`src/rtl/counter_sequencer_pkg.sv`:
```
// Shared types and defaults for the counter sequencer slice.
// State encoding is fixed and visible on the state output.
package counter_sequencer_pkg;

  localparam int unsigned DEFAULT_WIDTH = 6;

  typedef enum logic [1:0] {
    ST_IDLE = 2'd0,
    ST_RUN  = 2'd1,
    ST_HOLD = 2'd2,
    ST_DONE = 2'd3
  } state_t;

endpackage

```
`src/rtl/counter_sequencer_core.sv`:
```
// Count register: synchronous clear, load, or single +/-1 step per edge.
// Clear has priority over load, load over step; otherwise the count holds.
module counter_core #(
  parameter int unsigned WIDTH = 6
) (
  input  logic             clk,
  input  logic             clear_n,
  input  logic             i_clr,
  input  logic             i_load,
  input  logic [WIDTH-1:0] i_load_val,
  input  logic             i_step,
  input  logic             i_down,
  output logic [WIDTH-1:0] o_count
);

  logic [WIDTH-1:0] r_count;

  always_ff @(posedge clk) begin
    if (!clear_n || i_clr) begin
      r_count <= '0;
    end else if (i_load) begin
      r_count <= i_load_val;
    end else if (i_step) begin
      r_count <= i_down ? r_count - 1'b1 : r_count + 1'b1;
    end
  end

  assign o_count = r_count;

endmodule

```
`src/rtl/counter_sequencer.sv`:
```
// Counter sequencer: config registers, IDLE/RUN/HOLD/DONE FSM and Moore
// decode of busy/tick/done around a counter_core datapath.
module counter_sequencer
  import counter_sequencer_pkg::*;
#(
  parameter int unsigned WIDTH = DEFAULT_WIDTH
) (
  input  logic             clk,
  input  logic             clear_n,
  input  logic             cfg_we,
  input  logic [WIDTH-1:0] cfg_limit,
  input  logic             cfg_down,
  input  logic             cfg_periodic,
  input  logic             start,
  input  logic             pause,
  input  logic             stop,
  output logic [WIDTH-1:0] count,
  output logic [1:0]       state,
  output logic             busy,
  output logic             tick,
  output logic             done
);

  state_t           r_state;
  state_t           w_next;
  logic [WIDTH-1:0] r_limit;
  logic             r_down;
  logic             r_periodic;

  logic [WIDTH-1:0] w_count;
  logic [WIDTH-1:0] w_term;
  logic [WIDTH-1:0] w_start_val;
  logic             w_at_term;
  logic             w_clr;
  logic             w_load;
  logic             w_step;
  logic             w_cfg_take;

  assign w_term      = r_down ? '0 : r_limit;
  assign w_start_val = r_down ? r_limit : '0;
  assign w_at_term   = (w_count == w_term);

  // Priority stop > pause > start > cfg_we; pause only freezes/blocks, never loads.
  always_comb begin
    w_next     = r_state;
    w_clr      = 1'b0;
    w_load     = 1'b0;
    w_step     = 1'b0;
    w_cfg_take = 1'b0;
    if (stop) begin
      w_next = ST_IDLE;
      w_clr  = 1'b1;
    end else begin
      case (r_state)
        ST_IDLE, ST_DONE: begin
          if (start && !pause) begin
            w_next = ST_RUN;
            w_load = 1'b1;
          end else if (cfg_we) begin
            w_cfg_take = 1'b1;
          end
        end
        ST_RUN: begin
          if (pause) begin
            w_next = ST_HOLD;
          end else if (w_at_term) begin
            if (r_periodic) w_load = 1'b1;
            else            w_next = ST_DONE;
          end else begin
            w_step = 1'b1;
          end
        end
        ST_HOLD: begin
          if (!pause) w_next = ST_RUN;
        end
        default: w_next = ST_IDLE;
      endcase
    end
  end

  always_ff @(posedge clk) begin
    if (!clear_n) begin
      r_state    <= ST_IDLE;
      r_limit    <= '1;
      r_down     <= 1'b0;
      r_periodic <= 1'b1;
    end else begin
      r_state <= w_next;
      if (w_cfg_take) begin
        r_limit    <= cfg_limit;
        r_down     <= cfg_down;
        r_periodic <= cfg_periodic;
      end
    end
  end

  counter_core #(
    .WIDTH (WIDTH)
  ) u_core (
    .clk        (clk),
    .clear_n    (clear_n),
    .i_clr      (w_clr),
    .i_load     (w_load),
    .i_load_val (w_start_val),
    .i_step     (w_step),
    .i_down     (r_down),
    .o_count    (w_count)
  );

  assign count = w_count;
  assign state = r_state;
  assign busy  = (r_state == ST_RUN) || (r_state == ST_HOLD);
  assign tick  = (r_state == ST_RUN) && w_at_term;
  assign done  = (r_state == ST_DONE);

endmodule
```
`config.mk`:
```
export PLATFORM = ihp-sg13g2
export DESIGN_NAME = counter_sequencer
export DESIGN_NICKNAME = d
export VERILOG_FILES = /design/src/rtl/counter_sequencer_pkg.sv /design/src/rtl/counter_sequencer_core.sv /design/src/rtl/counter_sequencer.sv
export SDC_FILE = /design/constraint.sdc
export NUM_CORES = 1
export LEC_CHECK = 0
export BUFFER_PORTS_ARGS = -buffer_cell sg13g2_buf_2
export CORE_MARGIN = 20
export CORE_UTILIZATION = 43
export DETAILED_ROUTE_END_ITERATION = 12
export SYNTH_ARGS = -nofsm -noshare
export SYNTH_HDL_FRONTEND = slang
export SYNTH_SLANG_ARGS = --single-unit
```
`constraint.sdc`:
```
create_clock -name clk -period 1.9 [get_ports clk]
set_clock_uncertainty 0.15 [all_clocks]
set_input_delay 0.095 -clock clk [delete_from_list [all_inputs] [get_ports clk]]
set_output_delay 0.095 -clock clk [all_outputs]
set_load 0.05 [all_outputs]
```
==> flow_summary.ini, run 1 <==
[floorplanning]
dieArea_sq_um = 12200
initial_core_util = 0.474
rows = 17
die_x_um = 110
num_io_pins = 25
die_y_um = 110
taps = 0
core_area_sq_um = 4470

[power]
power_leakage_nw = 128
clockPowerShare = 0.237
p_per_area_nw_per_um2 = 277
power_frac_comb = 0.131
internal_power_mw = 0.599
swShare = 0.188
power.net_switching_mw = 0.139
seqPwrFrac = 0.632
vdd_ir_drop_max_v = 0.00155

[synth]
synth-seq-area-share = 0.370
synth_cells = 154
yosysTopAreaCell = dfrbpq_1
ys_types = 29
synth_area_per_cell_sq_um = 13.8
ys_seq_elements = 16
synth_top_cell_area_share = 0.370
synth_warnings = 1
synthTopCellsByArea = dfrbpq_1 (37%), nand2b_1 (7.3%), o21ai_1 (6.0%), nand3_1 (5.1%), nand2_1 (4.8%)
syn_area_sq_um = 2120

[placement]
placed_cell_area_sq_um = 2450
post-place-ws_ps = 260
place_hpwl_mm = 3.64
numPortBuffers = 24
gp_congestion = 0.485

[clock_tree]
cts_tree = done
clk_pin_slew_worst_paths_ps = 40
numCtsBuffers = 5
clk_latency_ps = 180
numClockSinks = 16
htreeDepth = 2
cts-root-buf = buf_4
cts_resized = 0
cts_buffer_depth = 2

[sta]
slew_headroom = 0.877
setup_viol = 0
rsz0062_at_grt = no
setup_tns_ps = 0
max_freq_mhz = 599
period_needed_ps = 1670
post-route-period-util = 0.878
postLayoutSetupSlackWorst_ps = 231
finalHoldViolCount = 0
worstMarginPinSlew_ps = 308
slew_viol_final = 0
drv_fanout = 0

[critical_path]
critPathKind = in -> reg
start_kind = input pin
path_common_cell = a221oi_1
slowest_stage = dlygate4sd3_1
reg2reg_from = r_down
cp_top_family = simple AND/OR/NAND/NOR gates
critPathLaunch = pause
crit_path_cell_trace = dlygate4sd3_1 > buf_2 > nor2b_1 > nand3b_1 > a221oi_1 > nand3_1 > and3_1 > or3_1 > a221oi_1
crit_cells = 9
critPathRequiredTime_ps = 1800
path_buf_inv = 2
max_stage_delay_ps = 360
ff2ff_setup_slack_ps = 250
cp-end-kind = flop
crit_end = u_core.o_count[5]
crit-reg2reg-capture = u_core.o_count[0]
path_max_fanout = 8
arrival_ps = 1570
rr_worst_depth = 7

[routing]
vias = 1229
drc = 0
routedWlPerCell_um = 21.9
viasPerCell = 5.88
drt-initial-drc-count = 93
ant_nets = 0
drt_first_pass_iters = 4
routed_wl_mm = 4.58

[cells_and_area]
final_core_util = 0.596
num_antenna_cells = 0
areaGrowthSynthToFinish_pct = 25.7
final_area_sq_um = 2670
fin_nets = 225
fillers = 245
drive_gt1_frac = 0.158

[run]
maxCapViolations = 0

[global_route]
first_global_vias = 1219
grtUsageTotal = 0.0551
grt_max_degree = 9
grt-ovfl-total = 0
grt_pass1_wl_mm = 7.46
antenna_found_initial = 0

[status]
status = finished, final reports clean

[worst_hold_path]
min_delay_path_depth = 3
hp-class = in -> reg
-- what timing repair did --
item | in CTS | in global routing
hold endpoints to repair | 9 | 0
setup buffers | 0 | 0
hold buffers | 9 | 0
-- layout by cell type, fill, tap and decap left out, types with 8 or more instances in the layout --
cell	Yosys	final
tiehi	1	16
buf_2	0	24
dlygate4sd3_1	0	9
nand2b_1	17	17
o21ai_1	14	14
and2_1	8	8
inv_1	12	12
nand3_1	12	12
dfrbpq_1	16	16
nand2_1	14	14
-- worst min-delay path, stage by stage --
cell and delay [ps]:
buf_2 70, o21ai_1 90, a221oi_1 60
-- routing by layer --
| layer | global-route usage | vias up | routed length (um) |
|---|---|---|---|
| Metal4 | 0 | 0 | 211 |
| Metal3 | 0.0736 | 44 | 1790 |
| Metal1 | - | 644 | - |
| Metal5 | 0 | - | 0 |
| Metal2 | 0.158 | 541 | 2580 |
-- area by class of cell --
class | count | area (sq um) | area share
sequential | 16 | 784 | 0.294
timing repair buffer | 39 | 408 | 0.153
tie | 16 | 116 | 0.0435
multi-input combinational | 120 | 1210 | 0.454
inverter | 13 | 76.2 | 0.0286
clock buffer | 5 | 72.6 | 0.0272
-- kinds of logic after synthesis --
group | Yosys count | share of synthesized area
AO/OA/AOI/OAI | 33 | 0.167
XOR/XNOR | 4 | 0.0274
buffers and inverters | 17 | 0.0565
flip-flops | 16 | 0.370
multiplexers | 2 | 0.0171
other | 1 | 0.00342
AND/OR/NAND/NOR | 81 | 0.359
-- worst min path at each step --
| stage | slack (ps) | start | endpoint |
|---|---|---|---|
| CTS | 20 | clear_n | u_core.o_count[0] |
| detailed placement | 140 | cfg_periodic | r_periodic |
| finish | 20 | start | state[0] |
| global placement | 140 | cfg_limit[3] | r_limit[3] |
| global route | 40 | clear_n | u_core.o_count[0] |
| floorplan | 30 | pause | state[0] |
-- registers in the layout, indices dropped and copies added (netlist names) --
signal,flops
state,2
u_core.o_count,6
r_limit,6
r_periodic,1
r_down,1
-- cell usage after synthesis, drive strengths merged --
master and number:
inv 13, nand2b 17, tiehi 1, nand4 4, and2 8, a21oi 7
o21ai 14, nor2b 6, nor3 1, and3 4, and4 1, a221oi 6
nor2 6, or3 2, mux2 2, buf 4, nor4 2, dfrbpq 16
nand2 14, xor2 1, a22oi 3, xnor2 3, nand3b 1, or2 3
a21o 3, nand3 12
-- power by group through the flow --
stage	combinational, mW	clock [mW]	sequential [mW]
after floorplan	0.0547	0	0.472
after global placement	0.0828	0	0.471
after detailed placement	0.0839	0	0.471
after CTS	0.0954	0.179	0.466
after global routing	0.107	0.196	0.467
final	0.0965	0.175	0.466
-- metrics by stage --
stage | hold WS, ps | cells | power (mW)
floorplan | 32.8 | 169 | 0.527
global placement | 136 | 195 | 0.553
detailed placement | 138 | 195 | 0.555
CTS | 20.3 | 209 | 0.741
global route | 35.6 | 209 | 0.771
finish | 24.5 | 209 | 0.738
(Power assumes the default switching activity.)
==> run 2, diff against run 1 <==
--- a/config.mk
+++ b/config.mk
@@ -9,6 +9,8 @@
 export CORE_MARGIN = 20
 export CORE_UTILIZATION = 43
 export DETAILED_ROUTE_END_ITERATION = 12
+export SKIP_LAST_GASP = 1
 export SYNTH_ARGS = -nofsm -noshare
 export SYNTH_HDL_FRONTEND = slang
+export SYNTH_HIERARCHICAL = 1
 export SYNTH_SLANG_ARGS = --single-unit
==> flow_summary.ini, run 2 <==
[status]
status = finished, final reports clean

[placement]
post-place-ws_ps = 319
gp_congestion = 0.480
place_hpwl_mm = 3.16
numPortBuffers = 24

[floorplanning]
taps = 0
dieArea_sq_um = 12100
rows = 17
die_y_um = 110
num_io_pins = 25
core_area_sq_um = 4470
initial_core_util = 0.469
die_x_um = 110

[sta]
postLayoutSetupSlackWorst_ps = 295
setup_viol = 0
rsz0062_at_grt = no
slew_headroom = 0.877
setup_tns_ps = 0
period_needed_ps = 1610
slew_viol_final = 0
worstMarginPinSlew_ps = 309
post-route-period-util = 0.845
drv_fanout = 0
finalHoldViolCount = 0
max_freq_mhz = 623

[clock_tree]
cts_tree = done
numCtsBuffers = 5
clk_pin_slew_worst_paths_ps = 40
cts_resized = 0
cts-root-buf = buf_4
htreeDepth = 2
clk_latency_ps = 190
cts_buffer_depth = 2
numClockSinks = 16

[synth]
synth-seq-area-share = 0.374
yosysTopAreaCell = dfrbpq_1
ys_seq_elements = 16
synth_ff_type = dfrbpq_1
synth_area_per_cell_sq_um = 13.7
synthTopCellsByArea = dfrbpq_1 (37%), and2_1 (6.5%), o21ai_1 (5.6%), nor2_1 (5.2%), nand3_1 (5.2%)
synth_top_cell_area_share = 0.374
synth_most_common_cell = dfrbpq_1
synth_common_cells = dfrbpq_1 (16), and2_1 (15), nor2_1 (15)
synth_cells = 153
synth_warnings = 4
syn_area_sq_um = 2100
ys_types = 29

[cells_and_area]
areaGrowthSynthToFinish_pct = 25.6
final_cell_mix = buf_2 (24), dfrbpq_1 (16), tiehi (16)
final_common_cell = buf_2
num_antenna_cells = 0
fin_nets = 224
drive_gt1_frac = 0.173

[routing]
dr_wl_metal3_mm = 1.71
routedWlPerCell_um = 19.2
routed_wl_mm = 4.00
viasPerCell = 5.44
drt_first_pass_iters = 4
drt-metal2-wl_mm = 2.16
metal4_length_um = 129
drt-initial-drc-count = 101
ant_nets = 0
drc = 0
vias = 1131

[critical_path]
critPathLaunch = u_core/o_count[1]
start_kind = flop
path_max_fanout = 8
reg2reg_from = u_core/o_count[1]
ff2ff_setup_slack_ps = 290
cp-end-kind = flop
crit-reg2reg-capture = u_core/o_count[2]
critPathKind = reg -> reg
arrival_ps = 1510
critPathRequiredTime_ps = 1800
crit_end = u_core/o_count[2]
rr_worst_depth = 9

[global_route]
grt-ovfl-total = 0
first_global_vias = 1123
antenna_found_initial = 0
grt_pass1_wl_mm = 6.57
grt_max_degree = 9
grtUsageTotal = 0.0486

[power]
p_per_area_nw_per_um2 = 274
p_total_mw = 0.722
vdd_ir_drop_max_v = 0.00190
power_leakage_nw = 126

[run]
maxCapViolations = 0

[worst_hold_path]
hp-class = in -> reg
==> run 2: where the power goes <==
| part | internal, mW | total [mW] | switching, mW |
|---|---|---|---|
| Sequential | 0.455 | 0.465 | 0.00992 |
| Clock | 0.0963 | 0.176 | 0.0791 |
| Combinational | 0.0416 | 0.0812 | 0.0396 |
==> run 2: critical path: stages, from the launching register on <==
cell      delay, ps
dfrbpq_1        270
nor2b_1         150
a22oi_1          70
o21ai_1          90
nand3_1         170
o21ai_1         150
buf_1           180
or2_1           100
a21oi_1          30
nor3_1          100
==> run 2: repair_timing <==
item,in CTS,in global routing
hold buffers,9,0
setup buffers,0,0
hold endpoints to repair,9,0
==> run 2: stage by stage <==
stage | util | cell area [sq um] | hold slack, ps | std cells
after global placement | 0.540 | 2410 | 135 | 194
after global routing | 0.589 | 2630 | 12.9 | 208
after detailed placement | 0.540 | 2410 | 136 | 194
after floorplan | - | 2200 | 30.5 | 167
final | 0.589 | 2630 | 14.2 | 208
after CTS | 0.589 | 2630 | 8.45 | 208
==> run 2: worst min path at each step <==
stage	startpoint	to	slack, ps	cells after the start
floorplan	pause	state[0]	30	1
global placement	cfg_limit[2]	r_limit[2]	140	3
detailed placement	cfg_limit[5]	r_limit[5]	140	3
CTS	pause	state[1]	8	3
global route	pause	state[1]	10	3
finish	pause	state[1]	10	3
==> run 2: routing by layer <==
metal / vias to the layer above / track usage / part of all wire
Metal1: 627 / - / -
Metal2: 472 / 0.125 / 0.54
Metal3: 32 / 0.0759 / 0.43
Metal4: 0 / 0 / 0.032
Metal5: - / 0 / 0
==> run 2: logic make-up (layout without fill, tap and decap cells) <==
family          Yosys count  count (layout)  share of synthesized area
simple gates             88              88                      0.384
compound gates           27              27                      0.125
flops                    16              16                      0.374
buf+inv                  11              52                     0.0433
xor+xnor                  7               7                     0.0484
other cells               2              16                    0.00692
mux                       2               2                     0.0190
==> run 2: cell type report <==
class	instances	area [sq um]
inverter	7	38.1
tie	16	116
timing repair buffer	40	415
fill	264	1840
clock buffer	5	72.6
sequential	16	784
multi-input combinational	124	1210
